### src/rtl/adder_sub_arbiter.sv
// adder_sub_arbiter
// Two-requester round-robin front end for a shared adder_sub datapath.
// One operation is in flight at a time. The flow is IDLE (grant/accept), then
// EXEC (drive adder_sub and wait for out_en), then RESP (one-cycle response
// pulse). The round-robin pointer flips after every served request.
//
// Ports
//   clk, reset                     clock, synchronous active-high reset
//   reqN_valid/ready               request handshake, N = 0,1 (ready is combinational)
//   reqN_a, reqN_b, reqN_op, reqN_cin  operands, op (0 = add, 1 = sub), carry-in
//   rspN_valid/data/carry/err      registered one-cycle response, zero when not valid
//   as_a, as_b, as_add_en, as_sub_en, as_carry_in  registered drive into adder_sub
//   as_data_out, as_carry_out, as_out_en           result returned by adder_sub
module adder_sub_arbiter #(
    parameter int WIDTH   = 8,
    parameter int TIMEOUT = 4
) (
    input  logic             clk,
    input  logic             reset,
    input  logic             req0_valid,
    output logic             req0_ready,
    input  logic [WIDTH-1:0] req0_a,
    input  logic [WIDTH-1:0] req0_b,
    input  logic             req0_op,
    input  logic             req0_cin,
    input  logic             req1_valid,
    output logic             req1_ready,
    input  logic [WIDTH-1:0] req1_a,
    input  logic [WIDTH-1:0] req1_b,
    input  logic             req1_op,
    input  logic             req1_cin,
    output logic             rsp0_valid,
    output logic [WIDTH-1:0] rsp0_data,
    output logic             rsp0_carry,
    output logic             rsp0_err,
    output logic             rsp1_valid,
    output logic [WIDTH-1:0] rsp1_data,
    output logic             rsp1_carry,
    output logic             rsp1_err,
    output logic [WIDTH-1:0] as_a,
    output logic [WIDTH-1:0] as_b,
    output logic             as_add_en,
    output logic             as_sub_en,
    output logic             as_carry_in,
    input  logic [WIDTH-1:0] as_data_out,
    input  logic             as_carry_out,
    input  logic             as_out_en
);

    localparam int CNT_W = (TIMEOUT > 1) ? $clog2(TIMEOUT) : 1;
    localparam logic [CNT_W-1:0] CNT_LAST = CNT_W'(TIMEOUT - 1);

    typedef enum logic [1:0] {
        ST_IDLE = 2'd0,
        ST_EXEC = 2'd1,
        ST_RESP = 2'd2
    } state_t;

    state_t             state_r;
    state_t             state_next_s;
    logic               prio_r;
    logic               grant_r;
    logic [CNT_W-1:0]   cnt_r;

    logic               grant_id_s;
    logic               accept_s;
    logic [WIDTH-1:0]   sel_a_s;
    logic [WIDTH-1:0]   sel_b_s;
    logic               sel_op_s;
    logic               sel_cin_s;
    logic               exec_last_s;

    logic [WIDTH-1:0]   as_a_r;
    logic [WIDTH-1:0]   as_b_r;
    logic               as_add_en_r;
    logic               as_sub_en_r;
    logic               as_carry_in_r;

    logic               rsp0_valid_r;
    logic [WIDTH-1:0]   rsp0_data_r;
    logic               rsp0_carry_r;
    logic               rsp0_err_r;
    logic               rsp1_valid_r;
    logic [WIDTH-1:0]   rsp1_data_r;
    logic               rsp1_carry_r;
    logic               rsp1_err_r;

    // Grant selection and payload mux; readys are suppressed while reset is asserted.
    always_comb begin
        grant_id_s = 1'b0;
        if (req0_valid && req1_valid) begin
            grant_id_s = prio_r;
        end else if (req1_valid) begin
            grant_id_s = 1'b1;
        end else begin
            grant_id_s = 1'b0;
        end

        accept_s = (!reset) && (state_r == ST_IDLE) && (req0_valid || req1_valid);

        if (grant_id_s) begin
            sel_a_s   = req1_a;
            sel_b_s   = req1_b;
            sel_op_s  = req1_op;
            sel_cin_s = req1_cin;
        end else begin
            sel_a_s   = req0_a;
            sel_b_s   = req0_b;
            sel_op_s  = req0_op;
            sel_cin_s = req0_cin;
        end

        // EXEC ends on a datapath answer or on the last allowed wait cycle.
        exec_last_s = (state_r == ST_EXEC) && (as_out_en || (cnt_r == CNT_LAST));
    end

    assign req0_ready = accept_s & ~grant_id_s;
    assign req1_ready = accept_s &  grant_id_s;

    // Next-state decode for the IDLE -> EXEC -> RESP sequence.
    always_comb begin
        state_next_s = state_r;
        case (state_r)
            ST_IDLE: begin
                if (accept_s) begin
                    state_next_s = ST_EXEC;
                end else begin
                    state_next_s = ST_IDLE;
                end
            end
            ST_EXEC: begin
                if (exec_last_s) begin
                    state_next_s = ST_RESP;
                end else begin
                    state_next_s = ST_EXEC;
                end
            end
            ST_RESP: begin
                state_next_s = ST_IDLE;
            end
            default: begin
                state_next_s = ST_IDLE;
            end
        endcase
    end

    // State register.
    always_ff @(posedge clk) begin
        if (reset) begin
            state_r <= ST_IDLE;
        end else begin
            state_r <= state_next_s;
        end
    end

    // Operand latch, datapath drive, wait counter, response capture and priority pointer.
    always_ff @(posedge clk) begin
        if (reset) begin
            prio_r        <= 1'b0;
            grant_r       <= 1'b0;
            cnt_r         <= '0;
            as_a_r        <= '0;
            as_b_r        <= '0;
            as_add_en_r   <= 1'b0;
            as_sub_en_r   <= 1'b0;
            as_carry_in_r <= 1'b0;
            rsp0_valid_r  <= 1'b0;
            rsp0_data_r   <= '0;
            rsp0_carry_r  <= 1'b0;
            rsp0_err_r    <= 1'b0;
            rsp1_valid_r  <= 1'b0;
            rsp1_data_r   <= '0;
            rsp1_carry_r  <= 1'b0;
            rsp1_err_r    <= 1'b0;
        end else begin
            case (state_r)
                ST_IDLE: begin
                    if (accept_s) begin
                        // The as_* registers double as the operand latch for the whole EXEC phase.
                        grant_r       <= grant_id_s;
                        cnt_r         <= '0;
                        as_a_r        <= sel_a_s;
                        as_b_r        <= sel_b_s;
                        as_carry_in_r <= sel_cin_s;
                        as_add_en_r   <= ~sel_op_s;
                        as_sub_en_r   <= sel_op_s;
                    end
                end
                ST_EXEC: begin
                    if (exec_last_s) begin
                        as_a_r        <= '0;
                        as_b_r        <= '0;
                        as_carry_in_r <= 1'b0;
                        as_add_en_r   <= 1'b0;
                        as_sub_en_r   <= 1'b0;
                        cnt_r         <= '0;
                        // A timeout forces data/carry to zero and flags err.
                        if (grant_r) begin
                            rsp1_valid_r <= 1'b1;
                            rsp1_data_r  <= as_out_en ? as_data_out : '0;
                            rsp1_carry_r <= as_out_en & as_carry_out;
                            rsp1_err_r   <= ~as_out_en;
                        end else begin
                            rsp0_valid_r <= 1'b1;
                            rsp0_data_r  <= as_out_en ? as_data_out : '0;
                            rsp0_carry_r <= as_out_en & as_carry_out;
                            rsp0_err_r   <= ~as_out_en;
                        end
                    end else begin
                        cnt_r <= cnt_r + CNT_W'(1);
                    end
                end
                ST_RESP: begin
                    prio_r       <= ~grant_r;
                    rsp0_valid_r <= 1'b0;
                    rsp0_data_r  <= '0;
                    rsp0_carry_r <= 1'b0;
                    rsp0_err_r   <= 1'b0;
                    rsp1_valid_r <= 1'b0;
                    rsp1_data_r  <= '0;
                    rsp1_carry_r <= 1'b0;
                    rsp1_err_r   <= 1'b0;
                end
                default: begin
                    cnt_r <= '0;
                end
            endcase
        end
    end

    assign as_a        = as_a_r;
    assign as_b        = as_b_r;
    assign as_add_en   = as_add_en_r;
    assign as_sub_en   = as_sub_en_r;
    assign as_carry_in = as_carry_in_r;

    assign rsp0_valid  = rsp0_valid_r;
    assign rsp0_data   = rsp0_data_r;
    assign rsp0_carry  = rsp0_carry_r;
    assign rsp0_err    = rsp0_err_r;
    assign rsp1_valid  = rsp1_valid_r;
    assign rsp1_data   = rsp1_data_r;
    assign rsp1_carry  = rsp1_carry_r;
    assign rsp1_err    = rsp1_err_r;

endmodule

### config.mk
export PLATFORM = ihp-sg13g2
export DESIGN_NAME = adder_sub_arbiter
export DESIGN_NICKNAME = d
export VERILOG_FILES = /design/src/rtl/adder_sub_arbiter.sv
export SDC_FILE = /design/constraint.sdc
export NUM_CORES = 1
export LEC_CHECK = 0
export BUFFER_PORTS_ARGS = -buffer_cell sg13g2_buf_2
export CELL_PAD_IN_SITES_DETAIL_PLACEMENT = 0
export CELL_PAD_IN_SITES_GLOBAL_PLACEMENT = 1
export CORE_MARGIN = 20
export CORE_UTILIZATION = 40
export CTS_CLUSTER_DIAMETER = 100
export DETAILED_ROUTE_END_ITERATION = 10
export PLACE_DENSITY_LB_ADDON = 0.1
export SLEW_MARGIN = 20
export SYNTH_ARGS = -nofsm -noshare
export SYNTH_HDL_FRONTEND = slang
export SYNTH_SLANG_ARGS = --single-unit
### constraint.sdc
create_clock -name clk -period 1.44 [get_ports clk]
set_input_delay 0.216 -clock clk [delete_from_list [all_inputs] [get_ports clk]]
set_output_delay 0.216 -clock clk [all_outputs]
set_load 0.01 [all_outputs]
==> results.json, run 1 <==
{
  "status": "finished clean",
  "dpl-instance-area_sq_um": 5130,
  "netlist_area_sq_um": 3970,
  "fmax_ghz": 0.759,
  "max_slew_margin": 0.886,
  "drv_fanout": 0,
  "grt_first_pass_wirelength_mm": 12.9,
  "place_inst": 373,
  "yosys-top-cells-area": "dfrbpq_1 58%, nand2_1 6.9%, a21oi_1 6.2%",
  "tns_ns": 0,
  "path_class": "flip-flop to output port",
  "synth_top_area_share": 0.580,
  "cts_max_level": 3,
  "die_area_sq_um": 19500,
  "nFillCells": 562,
  "diodes": 0,
  "yosysTopAreaCell": "dfrbpq_1",
  "fin_cells": 385,
  "synth_area_per_cell_sq_um": 17.7,
  "fin_area_sq_um": 5280,
  "path_max_fanout": 7,
  "ys_ff_latch": 47,
  "layout-drive-gt1-share": 0.304,
  "clkSinkCount": 47,
  "portBuffers": 92,
  "worstPathArrival_ns": 1.10,
  "fin_skew_ns": 0.00185,
  "grt_pass1_vias": 2148,
  "hp-class": "input pin to flip-flop",
  "cts_tree": "built",
  "die_width_um": 140,
  "initial_core_util": 0.423,
  "root_buffer": "buf_4",
  "cts.path.max_buffers": 2,
  "startpoint_type": "flip-flop",
  "fin_crit_sh": 0.915,
  "netlist_instances": 224,
  "grt_remaining_overflow": 0,
  "core_area_sq_um": 9390,
  "firstDrtPassIters": 4,
  "drt_first_iter_violations": 89,
  "grt_util_all_layers": 0.0603,
  "rows": 25,
  "clk_pin_slew_ns": 0.04,
  "syn_to_final_growth_pct": 33.0,
  "max-cap-violations": 0,
  "dpl.hpwl_mm": 6.88,
  "antenna_left": 0,
  "drv_slew": 0,
  "avgRoutedWirePerCell_um": 21.3,
  "ys.warnings.count": 1,
  "power.ir.vdd_worst_v": 0.00636,
  "hold_viol": 0,
  "clk_latency_ns": 0.22,
  "pwr_density_cell_nw_per_um2": 506,
  "die_h_um": 140,
  "synth_commonest_cells": "47 x dfrbpq_1, 38 x nand2_1, 27 x a21oi_1",
  "vias": 1888,
  "cts_buffers": 9,
  "tapCellCount": 0,
  "via_per_inst": 4.90,
  "ios": 93,
  "grt_max_degree": 9,
  "gp_congestion": 0.556,
  "synth_seq_area_share": 0.580,
  "drc": 0,
  "nets": 436,
  "synth_cell_types": 26,
  "max_slew.worst_pin.slew_ns": 0.286,
  "hold_slack_ns": 0.154,
  "leakage_nw": 275,
  "antenna_found_initial": 0,
  "routed_wl_mm": 8.20,
  "synth_most_common_cell": "dfrbpq_1",
  "min_period_ns": 1.32,
  "finalSetupViolCount": 0,
  "required_ns": 1.22,
  "synth_ff_type": "dfrbpq_1",
  "end_kind": "output port"
}
## cell families (layout without fill, tap and decap cells)
group,count (synthesis),after routing,share of synthesized area
AO/OA/AOI/OAI,50,50,0.125
buffers and inverters,19,134,0.0571
flip-flops,47,47,0.580
multiplexers,1,1,0.00457
other,1,47,0.00183
AND/OR/NAND/NOR,106,106,0.232
## flip-flops by register name (all words and copies together) (netlist names)
name,flops
rsp0_carry,1
as_a,8
grant_r,1
state_r,2
rsp1_err,1
as_carry_in,1
rsp1_data,8
prio_r,1
cnt_r,2
as_b,8
rsp0_err,1
as_sub_en,1
as_add_en,1
rsp1_valid,1
rsp1_carry,1
rsp0_valid,1
rsp0_data,8
## where the power goes
part           switching [mW]  internal (mW)
clock network           0.267          0.232
registers              0.0315           1.86
logic                   0.148          0.133
## what timing repair did
| item | 4_1_cts | 5_1_grt |
|---|---|---|
| setup buffers | 0 | 2 |
| hold buffers | 0 | 0 |
| endpoints found under the setup margin | 0 | 2 |
| gates resized for setup | 0 | 2 |
| endpoints found under the hold margin | 0 | 0 |
## placed cells by master, fill, tap and decap left out
cell / synthesis / routed
mux2_1: 1 / 1
nand3_1: 18 / 18
nand2_1: 38 / 38
a22oi_1: 18 / 18
or2_1: 1 / 1
nor2_1: 11 / 11
a21o_1: 2 / 2
nor2b_1: 1 / 1
o21ai_1: 2 / 2
and3_1: 2 / 1
a221oi_1: 1 / 1
a21oi_1: 27 / 27
tiehi: 1 / 47
nand2b_1: 14 / 14
buf_1: 6 / 26
nor3_1: 4 / 4
nand2_2: 10 / 10
buf_2: 5 / 95
dfrbpq_1: 47 / 47
nand3b_1: 2 / 2
and2_1: 3 / 3
nor3_2: 2 / 2
inv_1: 3 / 4
buf_4: 2 / 9
and3_2: 0 / 1
## per-layer routing
metal,vias up,routed length [um],track usage
Metal1,1076,-,-
Metal2,806,4090,0.137
Metal3,6,4100,0.107
Metal4,0,21,0
Metal5,-,0,0
## worst max-delay path, cell delays in order (launching register included)
cell and delay, ns:
dfrbpq_1 0.24, nor3_2 0.16, and3_2 0.22, buf_1 0.15
buf_2 0.12
## worst paths after layout
path                                  from           end  slack (ns)  cells after the start
worst max-delay path            state_r[1]    req1_ready        0.12                      4
worst min-delay path                 reset    rsp1_valid        0.15                      2
worst max register to register  state_r[0]  rsp0_data[7]        0.20                      5
worst min register to register     as_b[1]       as_b[1]        0.28                      2
## per-stage QoR
stage	worst slack, ns	util	power [mW]
floorplan	0.491	-	2.07
CTS	0.0432	0.561	2.70
global placement	0.214	0.546	2.19
global route	-0.000576	0.563	2.77
finish	0.122	0.563	2.67
detailed placement	0.221	0.546	2.20
## layout make-up
class	count	area (sq um)	share of cell area
Tie cell	47	341	0.0646
Clock buffer	9	131	0.0247
Inverter	3	16.3	0.00309
Multi-Input combinational cell	157	1440	0.272
Clock inverter	1	5.44	0.00103
Sequential cell	47	2300	0.436
Timing Repair Buffer	121	1050	0.199
Power figures use the tool's default switching activity.
==> run 2: changes to the inputs <==
- CORE_ASPECT_RATIO: unset -> 0.75
==> results.json, run 2 (same netlist as run 1, synthesis figures left out) <==
{
  "rows": 22,
  "drv_fanout": 0,
  "clkSinkCount": 47,
  "gp_congestion": 0.574,
  "fin_skew_ns": 0.00478,
  "cts.path.max_buffers": 2,
  "cts_buffers": 9,
  "firstDrtPassIters": 4,
  "worstPathArrival_ns": 1.13,
  "drv_slew": 0,
  "die_width_um": 155,
  "r2r_end": "as_a[7]",
  "die_h_um": 126,
  "gr-max-usage-layer": "Metal2",
  "drt_first_iter_violations": 75,
  "tns_ns": 0,
  "diodes": 0,
  "grt_first_pass_wirelength_mm": 13.1,
  "grt_pass1_vias": 2059,
  "core_area_sq_um": 9540,
  "gr-usage-metal4": 0,
  "combPwrFrac": 0.105,
  "path_class": "flip-flop to output port",
  "rsz0062_at_grt": "false",
  "use_metal2": 0.139,
  "cts_max_level": 3,
  "startpoint_type": "flip-flop",
  "root_buffer": "buf_4",
  "grt_util_all_layers": 0.0617,
  "max_slew_margin": 0.912,
  "initial_core_util": 0.417,
  "routed_wl_mm": 8.65,
  "grt_max_degree": 9,
  "dp_slack_ns": 0.127,
  "r2r-start": "state_r[1]",
  "wirelength_metal2_mm": 4.44,
  "hold_viol": 0,
  "nFillCells": 550,
  "clk_pin_slew_ns": 0.05,
  "power_switching_uw": 463,
  "required_ns": 1.22,
  "fin_crit_sh": 0.936,
  "final_cell_mix": "94 x buf_2, 47 x dfrbpq_1, 47 x tiehi, 38 x nand2_1, 27 x a21oi_1",
  "crit_end": "req0_ready",
  "swShare": 0.173,
  "seqPwrFrac": 0.704,
  "min_period_ns": 1.35,
  "path_max_fanout": 7,
  "status": "finished clean",
  "final_common_cell": "buf_2",
  "syn_to_final_growth_pct": 32.2,
  "leakage_nw": 292,
  "ios": 93,
  "worst_r2r_path_depth": 6,
  "setup_slack_ns": 0.0924,
  "fmax_ghz": 0.742,
  "end_kind": "output port",
  "dpl.hpwl_mm": 7.20,
  "max-cap-violations": 0,
  "via_per_inst": 4.94,
  "finalSetupViolCount": 0,
  "vias": 1879,
  "clk_latency_ns": 0.23,
  "intPower_mw": 2.22,
  "cts_tree": "built",
  "wl_metal4_um": 69,
  "antenna_found_initial": 0,
  "wl_metal3_mm": 4.14,
  "hp-class": "input pin to flip-flop",
  "power.ir.vdd_worst_v": 0.0153,
  "antenna_left": 0,
  "rrSetupSlack_ns": 0.18,
  "grt_remaining_overflow": 0,
  "crit_path_start": "state_r[1]",
  "portBuffers": 92,
  "pwr_density_cell_nw_per_um2": 511,
  "max_slew.worst_pin.slew_ns": 0.221,
  "avgRoutedWirePerCell_um": 22.8,
  "drc": 0,
  "layout-drive-gt1-share": 0.308,
  "nets": 431,
  "tapCellCount": 0,
  "die_area_sq_um": 19600,
  "power_frac_clock": 0.191,
  "grt_util_metal3": 0.111
}
run 2: final cells by class:
| cell class | instances | area, sq um | share of cell area |
|---|---|---|---|
| clock buffer | 9 | 131 | 0.0249 |
| clock inverter | 1 | 5.44 | 0.00104 |
| inverter | 3 | 16.3 | 0.00311 |
| multi-input combinational | 157 | 1440 | 0.274 |
| sequential | 47 | 2300 | 0.438 |
| tie | 47 | 341 | 0.0649 |
| timing repair buffer | 116 | 1020 | 0.194 |
run 2: worst min-delay path by stage:
stage | from | to | cells after the start
3_5_place_dp | as_a[3] | as_a[3] | 2
3_3_place_gp | as_b[5] | as_b[5] | 2
2_1_floorplan | as_a[0] | as_a[0] | 2
4_1_cts | reset | cnt_r[1] | 2
6_report | reset | cnt_r[1] | 2
5_1_grt | reset | prio_r | 2
run 2: metrics by stage:
step	instance area, sq um	std cells	power, mW	hold WS [ns]	util
finish	5250	380	2.68	0.149	0.551
CTS	5230	377	2.70	0.129	0.548
detailed placement	5090	367	2.20	0.272	0.534
floorplan	4310	270	2.07	0.285	-
global placement	5090	366	2.19	0.268	0.533
global route	5250	380	2.79	0.135	0.551
run 2: repair_timing:
item                                    in CTS  in global routing
setup buffers                                0                  3
endpoints found under the setup margin       0                  1
hold buffers                                 0                  0
gates resized for setup                      0                  1
run 2: power groups by stage:
stage	logic, mW	registers [mW]	clock network, mW
final	0.281	1.89	0.512
after global routing	0.317	1.89	0.573
after CTS	0.281	1.89	0.529
after detailed placement	0.280	1.92	0
after global placement	0.279	1.91	0
after floorplan	0.149	1.92	0
run 2: layer usage:
metal | part of all wire | up-vias
Metal5 | 0 | -
Metal4 | 0.0080 | 0
Metal3 | 0.48 | 14
Metal2 | 0.51 | 792
Metal1 | - | 1073
run 2: worst max-delay path, stage by stage (launching register included):
cell,delay (ns)
dfrbpq_1,0.23
nor3_2,0.17
and3_2,0.23
buf_1,0.15
buf_2,0.12
==> run 3: changes to the inputs <==
- CORE_ASPECT_RATIO: 0.75 -> 0.6
==> results.json, run 3 (same netlist as run 1, synthesis figures left out) <==
{
  "rsz0062_at_grt": "false",
  "clk_pin_slew_ns": 0.04,
  "regArea_sq_um": 2300,
  "max_slew_margin": 0.857,
  "die_area_sq_um": 19800,
  "setup_slack_ns": 0.165,
  "leakage_nw": 272,
  "drv_fanout": 0,
  "grt_remaining_overflow": 0,
  "grt_max_degree": 9,
  "end_kind": "output port",
  "rows": 19,
  "grt_util_metal3": 0.113,
  "grt_pass1_vias": 2090,
  "startpoint_type": "flip-flop",
  "use_metal2": 0.143,
  "ios": 93,
  "hold_slack_ns": 0.168,
  "path_max_fanout": 8,
  "min_period_ns": 1.27,
  "diodes": 0,
  "grt_first_pass_wirelength_mm": 13.8,
  "max-cap-violations": 0,
  "layout-drive-gt1-share": 0.319,
  "vias": 1854,
  "gr-max-usage-layer": "Metal2",
  "avgRoutedWirePerCell_um": 24.0,
  "drt_first_iter_violations": 48,
  "cts_max_level": 3,
  "cts_buffers": 9,
  "power.ir.vdd_worst_v": 0.00433,
  "finalSetupViolCount": 0,
  "pwr_density_cell_nw_per_um2": 511,
  "via_per_inst": 4.93,
  "nets": 427,
  "path_class": "flip-flop to output port",
  "fmax_ghz": 0.784,
  "hold_viol": 0,
  "portBuffers": 92,
  "cts_setup_buffers": 0,
  "final_common_cell": "buf_2",
  "gp_congestion": 0.535,
  "routed_wl_mm": 9.01,
  "antenna_left": 0,
  "hp-class": "input pin to flip-flop",
  "fin_cells": 376,
  "place_inst": 366,
  "nFillCells": 516,
  "status": "finished clean",
  "clk_latency_ns": 0.23,
  "dp_slack_ns": 0.201,
  "max_slew.worst_pin.slew_ns": 0.358,
  "clkSinkCount": 47,
  "initial_core_util": 0.432,
  "required_ns": 1.22,
  "drc": 0,
  "final_cell_mix": "99 x buf_2, 47 x dfrbpq_1, 47 x tiehi, 38 x nand2_1, 27 x a21oi_1",
  "tns_ns": 0,
  "die_width_um": 169,
  "fin_crit_sh": 0.885,
  "die_h_um": 117,
  "syn_to_final_growth_pct": 31.5,
  "cts.path.max_buffers": 2,
  "multi_input_area_sq_um": 1440,
  "grt_util_all_layers": 0.0633,
  "gr-usage-metal4": 0,
  "root_buffer": "buf_4",
  "worstPathArrival_ns": 1.06,
  "core_area_sq_um": 9200,
  "fin_skew_ns": 0.00611,
  "cts_tree": "built",
  "dpl.hpwl_mm": 7.68,
  "drv_slew": 0,
  "firstDrtPassIters": 4,
  "tapCellCount": 0,
  "antenna_found_initial": 0
}
==> run 3: stage by stage <==
stage	utilization	cell area, sq um	power, mW
finish	0.568	5230	2.67
global route	0.568	5230	2.77
CTS	0.568	5220	2.69
detailed placement	0.553	5090	2.20
global placement	0.553	5090	2.19
floorplan	-	4310	2.07
==> run 3: final cells by class <==
class	count	area share
Clock buffer	9	0.0250
Clock inverter	1	0.00104
Timing Repair Buffer	112	0.190
Tie cell	47	0.0653
Sequential cell	47	0.441
Inverter	3	0.00313
Multi-Input combinational cell	157	0.275
==> run 3: repair_timing <==
item,CTS,global route
resized for setup,0,1
endpoints found under the setup margin,0,1
hold buffers,0,0
==> run 3: path summary, 6_finish.rpt <==
path	start	end	slack, ns	cells past startpoint
min reg2reg	as_a[4]	as_a[4]	0.28	2
min	reset	cnt_r[0]	0.17	2
max reg2reg	cnt_r[0]	as_a[0]	0.27	5
max	state_r[0]	req0_ready	0.17	4
==> run 3: critical path: stages (launching register included) <==
cell	delay, ns
dfrbpq_1	0.24
nor3_2	0.16
and3_1	0.19
buf_2	0.14
buf_2	0.11
==> run 3: metal layers <==
layer	part of all wire	routed length, um
Metal3	0.49	4430
Metal2	0.50	4530
Metal5	0	0
Metal4	0.0052	47
==> run 3: power by group <==
group | total (mW) | switching, mW | internal, mW
Clock | 0.499 | 0.267 | 0.232
Sequential | 1.89 | 0.0323 | 1.86
Combinational | 0.279 | 0.151 | 0.129
Total | 2.67 | 0.450 | 2.22
